`config.mk`:
```
export PLATFORM = asap7
export DESIGN_NAME = button_debounce_sync
export DESIGN_NICKNAME = d
export VERILOG_FILES = /design/src/rtl/button_debounce_sync.sv
export SDC_FILE = /design/constraint.sdc
export NUM_CORES = 1
export LEC_CHECK = 0
export BUFFER_PORTS_ARGS = -buffer_cell BUFx2_ASAP7_75t_R
export CORE_MARGIN = 2
export CORE_UTILIZATION = 50
export CORNER = TC
export CTS_BUF_LIST = BUFx4_ASAP7_75t_R BUFx8_ASAP7_75t_R BUFx16f_ASAP7_75t_R
export CTS_CLUSTER_SIZE = 25
export DETAILED_ROUTE_END_ITERATION = 8
export HOLD_SLACK_MARGIN = 2.0
export PLACE_DENSITY = 0.71
export SETUP_SLACK_MARGIN = 40.0
export SLEW_MARGIN = 20
export SYNTH_ARGS = -nofsm -noshare
export SYNTH_HDL_FRONTEND = slang
export SYNTH_SLANG_ARGS = --single-unit
```
`constraint.sdc`:
```
# times in ps, capacitances in fF
create_clock -name clk -period 315 [get_ports clk]
set_clock_uncertainty 15 [all_clocks]
set_input_delay 63 -clock clk [delete_from_list [all_inputs] [get_ports clk]]
set_output_delay 63 -clock clk [all_outputs]
set_load 3 [all_outputs]
```
`src/rtl/button_debounce_sync.sv`:
```
// button_debounce_sync: per-channel 2-FF synchroniser and debounce FSM with registered level and edge outputs
module button_debounce_sync #(
  parameter int N_CH          = 2,
  parameter int STABLE_CYCLES = 500000,
  parameter int CNT_W         = 20
) (
  input  logic            clk,
  input  logic            rst_n,
  input  logic [N_CH-1:0] btn_raw,
  output logic [N_CH-1:0] btn_clean,
  output logic [N_CH-1:0] btn_rise,
  output logic [N_CH-1:0] btn_fall
);
  typedef enum logic [1:0] {ST_LO, ST_WHI, ST_HI, ST_WLO} state_t;
  localparam logic [CNT_W-1:0] LIMIT = CNT_W'(STABLE_CYCLES - 1);
  logic [N_CH-1:0] sync1, sync2;
  always_ff @(posedge clk or negedge rst_n)
    if (!rst_n) begin
      sync1 <= '0;
      sync2 <= '0;
    end else begin
      sync1 <= btn_raw;
      sync2 <= sync1;
    end
  for (genvar g = 0; g < N_CH; g++) begin : g_ch
    state_t state, nxt;
    logic [CNT_W-1:0] cnt, cnt_nxt;
    logic clean_q, rise_q, fall_q;
    always_comb begin
      nxt     = state;
      cnt_nxt = cnt;
      case (state)
        ST_LO:
          if (sync2[g]) begin
            nxt     = ST_WHI;
            cnt_nxt = CNT_W'(1);
          end
        ST_WHI:
          if (!sync2[g]) begin
            nxt     = ST_LO;
            cnt_nxt = '0;
          end else if (cnt == LIMIT) begin
            nxt     = ST_HI;
            cnt_nxt = '0;
          end else cnt_nxt = cnt + 1'b1;
        ST_HI:
          if (!sync2[g]) begin
            nxt     = ST_WLO;
            cnt_nxt = CNT_W'(1);
          end
        ST_WLO:
          if (sync2[g]) begin
            nxt     = ST_HI;
            cnt_nxt = '0;
          end else if (cnt == LIMIT) begin
            nxt     = ST_LO;
            cnt_nxt = '0;
          end else cnt_nxt = cnt + 1'b1;
        default: begin
          nxt     = ST_LO;
          cnt_nxt = '0;
        end
      endcase
    end
    // Outputs are decoded from the next state so they change on the accepting edge
    always_ff @(posedge clk or negedge rst_n)
      if (!rst_n) begin
        state   <= ST_LO;
        cnt     <= '0;
        clean_q <= 1'b0;
        rise_q  <= 1'b0;
        fall_q  <= 1'b0;
      end else begin
        state   <= nxt;
        cnt     <= cnt_nxt;
        clean_q <= (nxt == ST_HI) || (nxt == ST_WLO);
        rise_q  <= (state == ST_WHI) && (nxt == ST_HI);
        fall_q  <= (state == ST_WLO) && (nxt == ST_LO);
      end
    assign btn_clean[g] = clean_q;
    assign btn_rise[g]  = rise_q;
    assign btn_fall[g]  = fall_q;
  end
endmodule

```
`asap7_excerpts/config.mk`:
```
# From asap7/config.mk (excerpt)
# A value set with ?= is a default, which the design's own settings replace.
export DONT_USE_CELLS          = *x1p*_ASAP7* *xp*_ASAP7*
export DONT_USE_CELLS          += SDF* ICG*
export PLACE_DENSITY ?= 0.60
export MIN_ROUTING_LAYER       ?= M2
export MIN_CLK_ROUTING_LAYER   ?= M4
export MAX_ROUTING_LAYER       ?= M7
```
`asap7_excerpts/tech.lef`:
```
# From asap7/lef/asap7_tech_1x_201209.lef (excerpt)
LAYER M2
  TYPE ROUTING ;
  DIRECTION HORIZONTAL ;
  WIDTH 0.018 ;
  PITCH 0.045 0.036 ;
END M2
LAYER M3
  TYPE ROUTING ;
  DIRECTION VERTICAL ;
  PITCH 0.036 ;
  WIDTH 0.018 ;
END M3
LAYER M4
  TYPE ROUTING ;
  DIRECTION HORIZONTAL ;
  PITCH 0.048 ;
  WIDTH 0.024 ;
END M4
LAYER M5
  TYPE ROUTING ;
  DIRECTION VERTICAL ;
  PITCH 0.048 ;
  WIDTH 0.024 ;
END M5
LAYER M6
  TYPE ROUTING ;
  DIRECTION HORIZONTAL ;
  PITCH 0.064 ;
  WIDTH 0.032 ;
END M6
LAYER M7
  TYPE ROUTING ;
  DIRECTION VERTICAL ;
  PITCH 0.064 ;
  WIDTH 0.032 ;
  TYPE ROUTING ;
  DIRECTION VERTICAL ;
END M7
# From asap7/lef/asap7sc7p5t_28_R_1x_220121a.lef (excerpt)
SITE asap7sc7p5t
  CLASS CORE ;
  SIZE 0.054 BY 0.270 ;
END asap7sc7p5t
```
`asap7_excerpts/setRC.tcl`:
```
# From asap7/setRC.tcl (excerpt)
# Resistance in kohm and capacitance in fF, per um of wire. Final timing uses extracted values instead.
set_layer_rc -layer M2 -resistance 4.62311E-02 -capacitance 1.84542E-01
set_layer_rc -layer M3 -resistance 3.63251E-02 -capacitance 1.53955E-01
set_layer_rc -layer M4 -resistance 2.03083E-02 -capacitance 1.89434E-01
set_layer_rc -layer M5 -resistance 1.93005E-02 -capacitance 1.71593E-01
set_layer_rc -layer M6 -resistance 1.18619E-02 -capacitance 1.76146E-01
set_layer_rc -layer M7 -resistance 1.25311E-02 -capacitance 1.47030E-01
set_wire_rc -signal -resistance 3.23151E-02 -capacitance 1.73323E-01
set_wire_rc -clock -resistance 5.13971E-02 -capacitance 1.44549E-01
```
`asap7_excerpts/cells.lib`:
```
/* Excerpt of the cell library that the flow read, with its values unchanged. Cells: for some kinds
   of gate, the type with the most total area after synthesis of run 1. It also covers part of the
   worst setup path after layout of run 1. Delay tables are given for some arcs of that path, cut to
   the rows and columns near its slews and loads. Where several tables fit an arc's edges, the
   slowest sets its delay; tables that set no delay on this path are left out. Further tables are
   examples, with their first few index points only. Units and nominal conditions, the same in each
   file, are given once. Other cells, attributes and tables are omitted. */
/* asap7/lib/NLDM/asap7sc7p5t_AO_RVT_TT_nldm_211120.lib.gz */
library (asap7sc7p5t_AO_RVT_TT_nldm_211120) {
  delay_model : table_lookup;
  capacitive_load_unit (1,ff);
  leakage_power_unit : "1pW";
  time_unit : "1ps";
  voltage_unit : "1V";
  nom_temperature : 25;
  nom_voltage : 0.7;
  operating_conditions (PVT_0P7V_25C) {
    process : 1;
    temperature : 25;
    voltage : 0.7;
  }
  cell (AO21x1_ASAP7_75t_R) {
    area : 0.08748;
    leakage_power () {
      value : 121.333;
    }
    pin (Y) {
      direction : output;
      function : "(A1 * A2) + (B)";
    }
    pin (A1) {
      direction : input;
      capacitance : 0.556025;
      rise_capacitance : 0.556025;
      fall_capacitance : 0.547479;
    }
    pin (A2) {
      direction : input;
      capacitance : 0.57002;
      rise_capacitance : 0.57002;
      fall_capacitance : 0.56961;
    }
    pin (B) {
      direction : input;
      capacitance : 0.570737;
      rise_capacitance : 0.56451;
      fall_capacitance : 0.570737;
    }
  }
}
/* asap7/lib/NLDM/asap7sc7p5t_INVBUF_RVT_TT_nldm_220122.lib.gz */
library (asap7sc7p5t_INVBUF_RVT_TT_nldm_211120) {
  power_lut_template (power_template_7x7_x1) {
    variable_1 : input_transition_time;
    variable_2 : total_output_net_capacitance;
  }
  cell (INVx1_ASAP7_75t_R) {
    area : 0.04374;
    leakage_power () {
      value : 51.1588;
    }
    pin (Y) {
      direction : output;
      function : "!A";
      internal_power () {
        related_pin : "A";
        rise_power (power_template_7x7_x1) {
          index_1 ("5, 10");
          index_2 ("0.72, 1.44, 2.88");
          values ( \
            "0.121576, 0.124757, 0.126906", \
            "0.116237, 0.119238, 0.120157" \
          );
        }
      }
    }
    pin (A) {
      direction : input;
      capacitance : 0.619928;
      rise_capacitance : 0.619928;
      fall_capacitance : 0.619647;
    }
  }
}
/* asap7/lib/NLDM/asap7sc7p5t_OA_RVT_TT_nldm_211120.lib.gz */
library (asap7sc7p5t_OA_RVT_TT_nldm_211120) {
  lu_table_template (delay_template_7x7_x1) {
    variable_1 : input_net_transition;
    variable_2 : total_output_net_capacitance;
  }
  cell (OA21x2_ASAP7_75t_R) {
    area : 0.10206;
    leakage_power () {
      value : 177.822;
    }
    pin (Y) {
      direction : output;
      function : "(A1 * B) + (A2 * B)";
      timing () {
        related_pin : "B";
        timing_sense : positive_unate;
        timing_type : combinational;
        when : "(A1 * !A2)";
        cell_rise (delay_template_7x7_x1) {
          index_1 ("5, 10");
          index_2 ("1.44, 2.88");
          values ( \
            "21.7928, 25.4705", \
            "22.9436, 26.6196" \
          );
        }
      }
    }
    pin (A1) {
      direction : input;
      capacitance : 0.554684;
      rise_capacitance : 0.547145;
      fall_capacitance : 0.554684;
    }
    pin (A2) {
      direction : input;
      capacitance : 0.584891;
      rise_capacitance : 0.583924;
      fall_capacitance : 0.584891;
    }
    pin (B) {
      direction : input;
      capacitance : 0.572654;
      rise_capacitance : 0.572654;
      fall_capacitance : 0.565111;
    }
  }
}
/* asap7/lib/NLDM/asap7sc7p5t_SEQ_RVT_TT_nldm_220123.lib */
library (asap7sc7p5t_SEQ_RVT_TT_nldm_220123) {
  lu_table_template (delay_template_7x7) {
    variable_1 : input_net_transition;
    variable_2 : total_output_net_capacitance;
  }
  power_lut_template (passive_power_template_7x1) {
    variable_1 : input_transition_time;
  }
  cell (DFFASRHQNx1_ASAP7_75t_R) {
    area : 0.37908;
    leakage_power () {
      value : 288.555;
    }
    pin (QN) {
      direction : output;
      function : "IQN";
      timing () {
        related_pin : "CLK";
        timing_sense : non_unate;
        timing_type : rising_edge;
        cell_fall (delay_template_7x7) {
          index_1 ("10, 20, 40");
          index_2 ("0.72, 1.44");
          values ( \
            "54.0278, 59.8579", \
            "57.3852, 63.2169", \
            "63.0432, 68.8819" \
          );
        }
      }
    }
    pin (CLK) {
      direction : input;
      capacitance : 0.462899;
      rise_capacitance : 0.462899;
      fall_capacitance : 0.461096;
      internal_power () {
        when : "(!D * !RESETN * !SETN * !QN)";
        rise_power (passive_power_template_7x1) {
          index_1 ("5, 10");
          values ( \
            "0.267014, 0.264108" \
          );
        }
      }
    }
    pin (D) {
      direction : input;
      capacitance : 0.561679;
      rise_capacitance : 0.561679;
      fall_capacitance : 0.558755;
    }
    pin (RESETN) {
      direction : input;
      capacitance : 0.73979;
      rise_capacitance : 0.73979;
      fall_capacitance : 0.737324;
    }
    pin (SETN) {
      direction : input;
      capacitance : 1.07945;
      rise_capacitance : 1.07724;
      fall_capacitance : 1.07945;
    }
    ff (IQN,IQNN) {
      clear : "!SETN";
      clocked_on : "CLK";
      next_state : "!D";
      preset : "!RESETN";
    }
  }
}
/* asap7/lib/NLDM/asap7sc7p5t_SIMPLE_RVT_TT_nldm_211120.lib.gz */
library (asap7sc7p5t_SIMPLE_RVT_TT_nldm_211120) {
  lu_table_template (delay_template_7x7_x1) {
    variable_1 : input_net_transition;
    variable_2 : total_output_net_capacitance;
  }
  cell (OR4x1_ASAP7_75t_R) {
    area : 0.10206;
    pin (Y) {
      direction : output;
      function : "(A) + (B) + (C) + (D)";
      timing () {
        related_pin : "B";
        timing_sense : positive_unate;
        timing_type : combinational;
        cell_fall (delay_template_7x7_x1) {
          index_1 ("10, 20, 40");
          index_2 ("0.72, 1.44, 2.88");
          values ( \
            "35.3552, 39.434, 46.0291", \
            "37.5363, 41.6042, 48.1986", \
            "42.1769, 46.2311, 52.866" \
          );
        }
      }
    }
    pin (A) {
      direction : input;
      capacitance : 0.596175;
      rise_capacitance : 0.596175;
      fall_capacitance : 0.592498;
    }
    pin (B) {
      direction : input;
      capacitance : 0.551855;
      rise_capacitance : 0.541074;
      fall_capacitance : 0.551855;
    }
    pin (C) {
      direction : input;
      capacitance : 0.547777;
      rise_capacitance : 0.537029;
      fall_capacitance : 0.547777;
    }
    pin (D) {
      direction : input;
      capacitance : 0.567232;
      rise_capacitance : 0.554792;
      fall_capacitance : 0.567232;
    }
  }
  cell (OR5x1_ASAP7_75t_R) {
    area : 0.11664;
    pin (Y) {
      direction : output;
      function : "(A) + (B) + (C) + (D) + (E)";
      timing () {
        related_pin : "C";
        timing_sense : positive_unate;
        timing_type : combinational;
        cell_fall (delay_template_7x7_x1) {
          index_1 ("20, 40");
          index_2 ("2.88, 5.76, 11.52");
          values ( \
            "57.9767, 69.8347, 90.3825", \
            "61.8386, 73.7033, 94.2386" \
          );
        }
      }
      timing () {
        related_pin : "E";
        timing_sense : positive_unate;
        timing_type : combinational;
        cell_fall (delay_template_7x7_x1) {
          index_1 ("20, 40");
          index_2 ("2.88, 5.76");
          values ( \
            "60.2208, 72.0801", \
            "63.4548, 75.3126" \
          );
        }
      }
    }
    pin (A) {
      direction : input;
      capacitance : 0.516661;
      rise_capacitance : 0.516661;
      fall_capacitance : 0.515297;
    }
    pin (B) {
      direction : input;
      capacitance : 0.469667;
      rise_capacitance : 0.458156;
      fall_capacitance : 0.469667;
    }
    pin (C) {
      direction : input;
      capacitance : 0.468006;
      rise_capacitance : 0.456165;
      fall_capacitance : 0.468006;
    }
    pin (D) {
      direction : input;
      capacitance : 0.468636;
      rise_capacitance : 0.457041;
      fall_capacitance : 0.468636;
    }
    pin (E) {
      direction : input;
      capacitance : 0.505944;
      rise_capacitance : 0.493509;
      fall_capacitance : 0.505944;
    }
  }
  cell (XOR2x2_ASAP7_75t_R) {
    area : 0.16038;
    pin (Y) {
      direction : output;
      function : "(A * !B) + (!A * B)";
      timing () {
        related_pin : "A";
        timing_sense : negative_unate;
        timing_type : combinational;
        when : "B";
        cell_rise (delay_template_7x7_x1) {
          index_1 ("10, 20");
          index_2 ("1.44, 2.88, 5.76");
          values ( \
            "33.7981, 37.603, 44.1245", \
            "37.0541, 40.8184, 47.3287" \
          );
        }
      }
    }
    pin (A) {
      direction : input;
      capacitance : 0.920837;
      rise_capacitance : 0.839147;
      fall_capacitance : 0.920837;
    }
    pin (B) {
      direction : input;
      capacitance : 0.972031;
      rise_capacitance : 0.972031;
      fall_capacitance : 0.964337;
    }
  }
}
```
# The excerpt's cells in the synthesized netlist of run 1
[synth_cell_usage]
columns = ["lib_cell", "n", "area_um2"]
rows = [
  ["DFFASRHQNx1", 52, 19.712],
  ["INVx1", 49, 2.143],
  ["AO21x1", 24, 2.100],
  ["OA21x2", 19, 1.939],
  ["OR4x1", 14, 1.429],
  ["OR5x1", 9, 1.050],
  ["XOR2x2", 1, 0.160],
  ["types not in the excerpt (24)", 137, 13.909],
  ["all cells", 305, 42.442],
]

# Worst setup path after layout of run 1, arc by arc
# Loads are pin plus wire capacitance. Wire resistance can move a delay away from a plain table lookup.
[layout_launch]
kind = "register to register"
launch_clk_at_ps = 60.0
[layout_arcs]
columns = ["lib_cell", "arc", "edges", "wire_delay_in_ps", "input_transition_ps", "output_load_fF", "cell_delay_ps"]
rows = [
  ["DFFASRHQNx1", "CLK to QN", "rise to fall", 0.0, 30.9, 1.27, 64.9],
  ["OR5x1", "E to Y", "fall to fall", 0.1, 26.0, 3.24, 62.5],
  ["OR5x1", "C to Y", "fall to fall", 0.3, 34.9, 3.11, 61.7],
  ["OR4x1", "B to Y", "fall to fall", 0.2, 34.3, 1.01, 42.5],
  ["XOR2x2", "A to Y", "fall to rise", 0.1, 16.2, 0.65, 33.7],
  ["OA21x2", "B to Y", "rise to rise", 0.0, 9.5, 0.62, 20.7],
]
[layout_capture]
t_arrival_ps = 346.8
required_time_ps = 344.3
path_slack_ps = -2.5

==> run summary, run 1 <==
Cell with the most instances on the worst path: OR5x1
Area leader, netlist: DFFASRHQNx1
Sort of element at the end of the critical path: flip-flop
Area of combinational cells with multiple inputs: 20.97 sq um
Starting Density: 52.20%
Period utilisation layout: 100.8%
Post-detailed-routing wire length: 853 um
Sequential-to-total area share from yosys stat: 46.44%
Compound-cell area share of the yosys netlist: 19.10%
Placed wire-length estimate after detailed placement: 537 um
Iteration-0 DRC Markers: 109
Kind of cell with the highest combined delay on the critical path: simple AND/OR/NAND/NOR gates
Main combinational cell family by area after synthesis: simple AND/OR/NAND/NOR gates
Cell type of the slowest stage on the worst timing path: DFFASRHQNx1
Async set-reset flop share out of synthesis: 100.0%
Finish-stage setup viols: 3
Util after Layout: 69.79%
Outcome: finished with violations
CTS tree: built
Fillers: 383
Adder-cell share of the synthesized area: 0%
Uppermost routed layer: M5
Routed WL per cell: 1.669 um
Rel. slew slack: 45.31%
Routability congestion estimate from global placement: 0.5652
Final critical delay including setup and external delays: 317.5 ps
First-pass iteration count of the detailed router: 4
Area of the die: 174.6 sq um
Measured slew at the worst slew-check pin: 175.0 ps
XOR/XNOR Fraction of Synth Area: 1.889%
Hold Vio Cnt, Final: 0
Wire length the detailed router placed on M2: 303 um
Routed wl M4: 83 um
Cell at the root of the clock tree: BUFx4
Share of cells above drive strength 1: 36.40%
Sum of M3 wire segment lengths after detailed routing: 456 um
Insertion delay of the later-clocked pin in the worst-skew pair: 61 ps
Synthesized flop and latch total: 52
Cell types with the largest area share after synthesis: DFFASRHQNx1, INVx1, AO21x1, OA21x2, NOR2x1
First-pass GRT wire length: 1.380 mm
CP Class: flip-flop to flip-flop
CP Buf/Inv Count: 0
Mean instance size in the synthesized netlist: 0.1392 sq um
Placement Setup Slack: -0.1651 ps
Horizontal extent of the die: 13.21 um
Number of H-tree levels: 2
Critical-path maximum fanout: 5
Data arrival time of the worst path: 347 ps
Top-count cell post-synth: DFFASRHQNx1
Maximum operating frequency: 3150 MHz
Cell count after synthesis: 305
Worst-path cell chain: OR5x1 > OR5x1 > OR4x1 > XOR2x2 > OA21x2
Predominant post-synthesis flop cell: DFFASRHQNx1
Unrepaired setup endpoints after global routing: yes
Fin nets: 448
Distinct cell type count of the synthesized netlist: 31
Placement Rows: 33
Max-capacitance violation count: 0
Per-cell via count in the routed design: 6.597
Maximum number of pins on one net before global-route repair: 53
Post-synthesis instance area: 42.44 sq um
Number of warnings printed during yosys synthesis: 1
Ports placed on the boundary: 10
Clock Pin Slew Worst Setup and Hold Paths: 33 ps
Area growth, synth to finish: 33.70%
Port-buffer cells: 9
Post-synthesis share of cell area spent on and, or, nand and nor gates: 24.25%
DRC: 0
Antenna Violating Nets Remaining: 0
Largest stage delay on the critical path: 65 ps
ANT cells: 0
Total number of vias: 3,371
Lkg Pwr: 47.79 nW
Worst min path class: primary input to asynchronous set/reset pin
Number of global-route vias before repair: 2,996
Kind of start point of the critical path: flip-flop
Share of the synthesized area in the top cell type: 46.44%
Final slew viol count: 0
Total GRT Usage: 5.775%
Largest buffer count on any clock path: 2
Sequential standard cell area: 19.71 sq um
Cell Pwr Density: 5125 nW/um^2
Worst voltage drop across the vdd grid: 0.002248 V
Die Y-Extent: 13.21 um
Required time worst endpoint: 344 ps
Failing checks: negative setup slack
Total clock sinks: 52
Area of the placeable core: 81.31 sq um
Post-layout worst setup margin: -2.500 ps
Gr ovfl total: 0
Most numerous cell types in the synthesized netlist: DFFASRHQNx1, INVx1, AO21x1, OA21x2, NOR2x1
CTS Buf Count: 5
==> worst register-to-register path: stages, from the launching register on <==
cell and delay [ps]:
DFFASRHQNx1 65, OR5x1 63, OR5x1 62, OR4x1 43, XOR2x2 34, OA21x2 21
==> power breakdown <==
| part | internal (mW) | total, mW | switching, mW |
|---|---|---|---|
| clock | 0.0354 | 0.107 | 0.0718 |
| sequential | 0.120 | 0.124 | 0.00307 |
| combinational | 0.0267 | 0.0601 | 0.0333 |
==> timing repair <==
| action | 4_1_cts | 5_1_grt |
|---|---|---|
| gates cloned | 4 | 0 |
| resized for setup | 12 | 11 |
| endpoints found under the setup margin | 39 | 38 |
| endpoints found under the hold margin | 2 | 0 |
| pin swaps | 23 | 27 |
| setup buffers | 16 | 15 |
| hold buffers | 4 | 0 |
==> flip-flops by register name (all words and copies together), names as in the netlist <==
name / cells
sync1: 2
g_ch.cnt: 40
g_ch.rise_q: 2
g_ch.state: 2
g_ch.fall_q: 2
sync2: 2
g_ch.clean_q: 2
==> metrics by stage <==
stage	instances	setup TNS, ps	hold WS (ps)	area [sq um]	total power [mW]
2_1_floorplan	356	-77.29	26.84	45.29	0.1643
3_3_place_gp	464	0	32.29	50.75	0.1785
3_5_place_dp	464	-0.1651	31.95	50.75	0.1792
4_1_cts	496	-4.170	15.19	54.92	0.2877
5_1_grt	511	-31.53	11.31	56.75	0.3021
6_report	511	-4.901	14.03	56.75	0.2908
==> final timing paths <==
check                                           start                           to  slack (ps)  depth (start not counted)
max                        g_ch[0].cnt[2]$_DFFE_PN0P_  g_ch[0].cnt[19]$_DFFE_PN0P_          -3                          5
min                                             rst_n   g_ch[1].cnt[7]$_DFFE_PN0P_          14                          2
max reg2reg                g_ch[0].cnt[2]$_DFFE_PN0P_  g_ch[0].cnt[19]$_DFFE_PN0P_          -3                          5
min reg2reg                        sync1[0]$_DFF_PN0_           sync2[0]$_DFF_PN0_          31                          1
max in group asynchronous                       rst_n  g_ch[0].cnt[13]$_DFFE_PN0P_         220                          2
min in group clk                           btn_raw[0]           sync1[0]$_DFF_PN0_          15                          3
==> metal layers <==
layer / global-route usage, % / vias to the layer above
M7: 0 / -
M4: 1.656 / 10
M1: - / 1285
M2: 13.22 / 1877
M3: 12.12 / 199
M6: 0 / 0
M5: 0.8708 / 0
==> layout make-up <==
cell class	instances	share of cell area, %
Timing Repair Buffer	96	15.26
Clock buffer	5	0.8993
Multi-Input combinational cell	188	36.95
Tie cell	52	4.008
Tap cell	66	3.392
Sequential cell	52	34.74
Inverter	49	3.828
Clock inverter	3	0.9250
==> cell usage in the layout (no fill, tap or decap), types with 2 or more instances in the layout <==
cell	instances
BUFx2	12
OA211x2	4
AOI21x1	3
BUFx6f	7
INVx1	47
BUFx3	76
AO31x2	3
NAND2x1	9
AND5x2	4
DFFASRHQNx1	52
OR5x1	9
OR2x2	8
OR3x1	16
AND4x1	8
OR4x1	14
OAI21x1	11
AO21x1	24
XNOR2x2	4
BUFx4	5
OAI22x1	4
OA21x2	19
AND2x4	2
INVx2	2
NOR2x1	17
AO221x1	3
AOI211x1	2
AND2x2	4
NOR3x2	2
AND3x1	9
TIEHIx1	52
==> cell families (layout without fill, tap and decap cells) <==
logic type / Yosys count / after routing
other: 1 / 52
AOI/OAI and AO/OA: 74 / 76
buffers and inverters: 66 / 153
DFF: 52 / 52
and+or+nand+nor: 107 / 107
xor gates and xnor gates: 5 / 5
Note: power is estimated with default switching activity, not from simulation.
==> run 2, diff against run 1 <==
--- a/constraint.sdc
+++ b/constraint.sdc
@@ -5,2 +5,2 @@
 set_output_delay 63 -clock clk [all_outputs]
-set_load 3 [all_outputs]
+set_load 10 [all_outputs]
==> run summary, run 2 (same netlist as run 1, synthesis figures left out) <==
Combinational power share: 20.7% (about the same)
Rel. slew slack: 47.37% (+2.1 points)
Routed WL per cell: 1.666 um (-0.20%)
Lkg Pwr: 47.86 nW (+0.15%)
Hold Vio Cnt, Final: 0 (unchanged)
Number of global-route vias before repair: 2,994 (-0.067%)
Cell with the most instances on the worst path: OR5x1
Failing checks: negative setup slack
Post-detailed-routing wire length: 848 um (-0.59%)
Internal power: 0.1827 mW (about the same)
Most frequent standard cell in the layout excluding fill and tap cells: BUFx3
Routed wl M4: 79 um (-4.8%)
Placed wire-length estimate after detailed placement: 537 um (unchanged)
Count of non-filler cells in the finished layout: 509 (-0.39%)
Util after Layout: 69.77% (about the same)
Ports placed on the boundary: 10 (unchanged)
Maximum number of pins on one net before global-route repair: 53 (unchanged)
Area growth, synth to finish: 33.67% (about the same)
Worst setup path end: g_ch[0].cnt[19]$_DFFE_PN0P_
Reported net switching power: 0.1079 mW (-0.28%)
Port-buffer cells: 9 (unchanged)
Critical-path maximum fanout: 5 (unchanged)
Flip-flop count of the largest register, all copies and words added: 40 (unchanged)
Slack of the worst reg-to-reg path: -3 ps (about the same)
Largest stage delay on the critical path: 65 ps (about the same)
FF-to-FF path depth: 5 (unchanged)
First-pass GRT wire length: 1.375 mm (-0.36%)
Insertion delay of the later-clocked pin in the worst-skew pair: 61 ps (about the same)
Final Cell Area: 56.73 sq um (about the same)
Gr ovfl total: 0 (unchanged)
CTS tree: built
Starting Density: 52.20% (unchanged)
Sum of M3 wire segment lengths after detailed routing: 449 um (-1.5%)
Worst voltage drop across the vdd grid: 0.002257 V (+0.40%)
Required time worst endpoint: 345 ps (about the same)
Fin nets: 446 (-0.45%)
Final slew viol count: 0 (unchanged)
Unrepaired setup endpoints after global routing: yes
Share of total power consumed by net switching: 37.12% (-0.084 points)
Outcome: finished with violations
Largest buffer count on any clock path: 2 (unchanged)
Capture instance of the worst register-to-register path: g_ch[0].cnt[19]$_DFFE_PN0P_
Horizontal extent of the die: 13.21 um (unchanged)
Cell type of the slowest stage on the worst timing path: DFFASRHQNx1
Post-layout worst setup margin: -2.858 ps (-0.3575 ps)
Clock Pin Slew Worst Setup and Hold Paths: 33 ps (about the same)
Cell at the root of the clock tree: BUFx4
Number of H-tree levels: 2 (unchanged)
Iteration-0 DRC Markers: 121 (+11%)
CTS Buf Count: 5 (unchanged)
Share of cells above drive strength 1: 36.34% (-0.061 points)
Fillers: 390 (+1.8%)
Area of the die: 174.6 sq um (unchanged)
First-pass iteration count of the detailed router: 2 (-2)
Kind of start point of the critical path: flip-flop
Cell count of the worst hold path: 3
DRC: 0 (unchanged)
Register with the most flip-flops: g_ch.cnt
Measured slew at the worst slew-check pin: 168.4 ps (-6.601 ps)
Final critical delay including setup and external delays: 317.9 ps (+0.3575 ps)
Cell Pwr Density: 5124 nW/um^2 (about the same)
Placement Rows: 33 (unchanged)
Wire length the detailed router placed on M2: 310 um (+2.3%)
Startpoint of the worst setup timing path: g_ch[0].cnt[2]$_DFFE_PN0P_
Total number of vias: 3,395 (+0.71%)
Worst min path class: primary input to flip-flop
Data arrival time of the worst path: 347 ps (about the same)
ANT cells: 0 (unchanged)
Total GRT Usage: 5.755% (-0.020 points)
Area of the placeable core: 81.31 sq um (unchanged)
Start of the worst register-to-register path: g_ch[0].cnt[2]$_DFFE_PN0P_
Finish-stage setup viols: 3 (unchanged)
Routability congestion estimate from global placement: 0.5652 (unchanged)
Sort of element at the end of the critical path: flip-flop
Total clock sinks: 52 (unchanged)
CP Class: flip-flop to flip-flop
DP Cell Count: 464 (unchanged)
Total Neg Setup Slack: -5.646 ps (-0.7450 ps)
Share of power burned in registers: 42.5% (about the same)
Maximum operating frequency: 3146 MHz (-0.11%)
Antenna Violating Nets Remaining: 0 (unchanged)
Post-placement cell area: 50.75 sq um (unchanged)
Max-capacitance violation count: 0 (unchanged)
Die Y-Extent: 13.21 um (unchanged)
Leading cell types in the layout, fill and taps excluded: BUFx3, DFFASRHQNx1, TIEHIx1, INVx1, AO21x1
Relative contribution of the clock network to total power: 36.8% (about the same)
Worst-path cell chain: OR5x1 > OR5x1 > OR4x1 > XOR2x2 > OA21x2
Per-cell via count in the routed design: 6.670 (+1.1%)
Period utilisation layout: 100.9% (+0.11 points)
run 2: cell count changes in the layout (fill, tap and decap cells not counted):
cell    delta
BUFx2      -1
BUFx3      -3
BUFx6f     +2
INVx3      +1
INVx1      -1
run 2: power by group through the flow:
stage / registers (mW) / clock network (mW) / logic, mW
2_1_floorplan: 0.130 / 0 / 0.0340
3_3_place_gp: 0.128 / 0 / 0.0510
3_5_place_dp: 0.128 / 0 / 0.0516
4_1_cts: 0.124 / 0.108 / 0.0565
5_1_grt: 0.124 / 0.115 / 0.0633
6_report: 0.124 / 0.107 / 0.0601
run 2: final cells by class:
| class | count | area [sq um] | area share, % |
|---|---|---|---|
| multi-input combinational | 188 | 20.97 | 36.96 |
| sequential | 52 | 19.71 | 34.75 |
| timing repair buffer | 94 | 8.617 | 15.19 |
| tie | 52 | 2.274 | 4.009 |
| inverter | 49 | 2.202 | 3.881 |
| tap | 66 | 1.925 | 3.392 |
| clock inverter | 3 | 0.5249 | 0.9252 |
| clock buffer | 5 | 0.5103 | 0.8995 |
run 2: worst min path at each step:
stage / start / to / slack, ps
floorplan: rst_n / g_ch[0].clean_q$_DFF_PN0_ / 27
global route: btn_raw[0] / sync1[0]$_DFF_PN0_ / 11
CTS: btn_raw[0] / sync1[0]$_DFF_PN0_ / 15
detailed placement: sync1[0]$_DFF_PN0_ / sync2[0]$_DFF_PN0_ / 32
global placement: sync1[0]$_DFF_PN0_ / sync2[0]$_DFF_PN0_ / 32
finish: btn_raw[0] / sync1[0]$_DFF_PN0_ / 16
run 2: metal layers:
layer,part of all wire [%],GRT usage [%]
M2,37,13.22
M3,53,12.04
M4,9.3,1.656
M5,1.1,0.8708
M6,0,0
M7,0,0
run 2: what timing repair did:
| item | CTS | global route |
|---|---|---|
| gates cloned | 4 | 0 |
| pin swaps | 23 | 29 |
| setup buffers | 16 | 13 |
| hold buffers | 4 | 0 |
| hold endpoints to repair | 2 | 0 |
| endpoints found under the setup margin | 41 | 38 |
| gates resized for setup | 17 | 13 |
run 2: per-stage QoR:
| stage | hold WS, ps | total power [mW] | setup WS (ps) |
|---|---|---|---|
| 2_1_floorplan | 26.84 | 0.1643 | -10.63 |
| 3_3_place_gp | 32.29 | 0.1785 | 3.450 |
| 3_5_place_dp | 31.95 | 0.1792 | -0.1651 |
| 4_1_cts | 15.19 | 0.2877 | -2.270 |
| 5_1_grt | 11.35 | 0.3020 | -8.135 |
| 6_report | 15.99 | 0.2907 | -2.858 |
run 2: worst max-delay path: cells and delay by family (launching register included):
kind                      cells  cell delay (ps)
DFF                           1               65
xor gates and xnor gates      1               34
and+or+nand+nor               3              167
AOI/OAI and AO/OA             1               21
==> run 3, diff against run 2 <==
- CORE_MARGIN: 2 -> 1.5
==> run summary, run 3 (same netlist as run 1, synthesis figures left out) <==
Outcome: finished with violations
Failing checks: negative setup slack
Clock Pin Slew Worst Setup and Hold Paths: 32 ps (about the same)
First-pass iteration count of the detailed router: 3 (+1)
Placement Rows: 33 (unchanged)
Rel. slew slack: 47.61% (+0.24 points)
Area growth, synth to finish: 28.51%
Cell Pwr Density: 5220 nW/um^2 (+1.9%)
Flip-flop count of the largest register, all copies and words added: 40 (unchanged)
Ports placed on the boundary: 10 (unchanged)
Worst voltage drop across the vdd grid: 0.002635 V (+17%)
Area of the placeable core: 81.79 sq um (+0.59%)
Measured slew at the worst slew-check pin: 167.6 ps (-0.7620 ps)
DRC: 0 (unchanged)
Routed WL per cell: 1.628 um (-2.3%)
Post-placement cell area: 50.23 sq um (-1.0%)
Reported net switching power: 0.1042 mW (-3.5%)
Required time worst endpoint: 353 ps (+8 ps)
Total GRT Usage: 6.435% (+0.68 points)
Register with the most flip-flops: g_ch.cnt
Number of global-route vias before repair: 2,962 (-1.1%)
Insertion delay of the later-clocked pin in the worst-skew pair: 61 ps (about the same)
Relative contribution of the clock network to total power: 36.0% (-0.8 points)
Period utilisation layout: 101.0% (about the same)
CP Class: flip-flop to flip-flop
Largest buffer count on any clock path: 2 (unchanged)
Unrepaired setup endpoints after global routing: yes
Cell at the root of the clock tree: BUFx4
Maximum operating frequency: 3145 MHz (about the same)
Hold Vio Cnt, Final: 0 (unchanged)
Die Y-Extent: 12.21 um (-7.6%)
Fin nets: 429 (-3.8%)
Total number of vias: 3,234 (-4.7%)
Internal power: 0.1805 mW (-1.2%)
Share of cells above drive strength 1: 33.33% (-3.0 points)
Max-capacitance violation count: 0 (unchanged)
Worst min path class: primary input to flip-flop
Data arrival time of the worst path: 356 ps (+9 ps)
Final total power: 0.2847 mW (-2.0%)
Maximum number of pins on one net before global-route repair: 53 (unchanged)
First-pass GRT wire length: 1.288 mm (-6.3%)
CP Buf/Inv Count: 1 (+1)
Routability congestion estimate from global placement: 0.5452 (-3.5%)
Finish-stage setup viols: 2 (-1)
Cell type of the slowest stage on the worst timing path: DFFASRHQNx1
Sort of element at the end of the critical path: flip-flop
Final Cell Area: 54.54 sq um (-3.9%)
Share of total power consumed by net switching: 36.59% (-0.53 points)
Lkg Pwr: 44.92 nW (-6.1%)
CTS Buf Count: 5 (unchanged)
Post-detailed-routing wire length: 801 um (-5.5%)
Antenna Violating Nets Remaining: 0 (unchanged)
Critical-path maximum fanout: 4 (-1)
CTS tree: built
Post-layout worst setup margin: -3.015 ps (-0.1577 ps)
Largest stage delay on the critical path: 66 ps (about the same)
Number of H-tree levels: 2 (unchanged)
Final critical delay including setup and external delays: 318.0 ps (+0.1577 ps)
Kind of start point of the critical path: flip-flop
Leading cell types in the layout, fill and taps excluded: BUFx3, DFFASRHQNx1, TIEHIx1, INVx1, AO21x1
ANT cells: 0 (unchanged)
Gr ovfl total: 0 (unchanged)
Horizontal extent of the die: 12.21 um (-7.6%)
Final slew viol count: 0 (unchanged)
Starting Density: 51.89% (-0.31 points)
Most frequent standard cell in the layout excluding fill and tap cells: BUFx3
Iteration-0 DRC Markers: 84 (-31%)
Cell with the most instances on the worst path: OR5x1
Placement Setup Slack: -0.6627 ps (-0.4977 ps)
Placed wire-length estimate after detailed placement: 543.1 um (+1.1%)
Kind of cell with the highest combined delay on the critical path: simple AND/OR/NAND/NOR gates
Per-cell via count in the routed design: 6.573 (-1.5%)
Worst-path cell chain: OR5x1 > OR5x1 > BUFx6f > OR5x1 > AOI21x1 > OAI22x1
Combinational power share: 20.4% (-0.3 points)
Area of the die: 149.2 sq um (-15%)
Port-buffer cells: 9 (unchanged)
Share of power burned in registers: 43.6% (+1.1 points)
Total clock sinks: 52 (unchanged)
==> run 3: routing by layer <==
layer,share of wire (%),track usage (%),up-vias,routed length (um)
M7,0,0,-,0
M6,0,0,0,0
M5,1.2,1.095,0,10
M4,7.2,1.436,15,58
M3,53,13.86,150,424
M2,38,14.66,1827,307
M1,-,-,1242,-
==> run 3: final timing paths <==
kind,cells past startpoint,from,slack (ps),to
min in group asynchronous,2,rst_n,16,g_ch[0].cnt[11]$_DFFE_PN0P_
min,3,btn_raw[1],16,sync1[1]$_DFF_PN0_
max,6,g_ch[0].cnt[1]$_DFFE_PN0P_,-3,g_ch[0].cnt[18]$_DFFE_PN0P_
max in group asynchronous,2,rst_n,222,g_ch[0].cnt[17]$_DFFE_PN0P_
min reg2reg,1,sync1[1]$_DFF_PN0_,31,sync2[1]$_DFF_PN0_
max reg2reg,6,g_ch[0].cnt[1]$_DFFE_PN0P_,-3,g_ch[0].cnt[18]$_DFFE_PN0P_
==> run 3: power groups by stage <==
stage / combinational, mW / sequential, mW / clock, mW
6_report: 0.0582 / 0.124 / 0.102
5_1_grt: 0.0611 / 0.124 / 0.109
4_1_cts: 0.0559 / 0.124 / 0.104
3_5_place_dp: 0.0507 / 0.128 / 0
3_3_place_gp: 0.0500 / 0.128 / 0
2_1_floorplan: 0.0340 / 0.130 / 0
==> run 3: stage by stage <==
stage	utilization [%]	hold slack [ps]	cells	TNS (ps)
2_1_floorplan	-	26.84	356	-77.29
3_3_place_gp	61.41	33.08	456	0
3_5_place_dp	61.41	32.58	456	-0.6627
4_1_cts	65.22	16.65	484	-0.2026
5_1_grt	66.68	13.92	492	-15.31
6_report	66.68	16.21	492	-3.027
==> run 3: repair_timing <==
item	CTS	global route
resized for setup	18	7
pin swaps	24	30
setup buffers	13	8
endpoints found under the setup margin	40	35
hold buffers	4	0
cloned	3	0
hold endpoints to repair	2	0
==> run 3: area by class of cell <==
type,instances,area (sq um)
fill,433,27.25
multi-input combinational,186,20.16
sequential,52,19.71
timing repair buffer,79,7.509
tie,52,2.274
inverter,49,2.172
tap,66,1.925
clock buffer,5,0.5103
clock inverter,3,0.2770
==> run 3: worst register-to-register path, stage delays in order, from the launching register on <==
cell and delay [ps]:
DFFASRHQNx1 66, OR5x1 60, OR5x1 58, BUFx6f 24, OR5x1 50, AOI21x1 23
OAI22x1 16
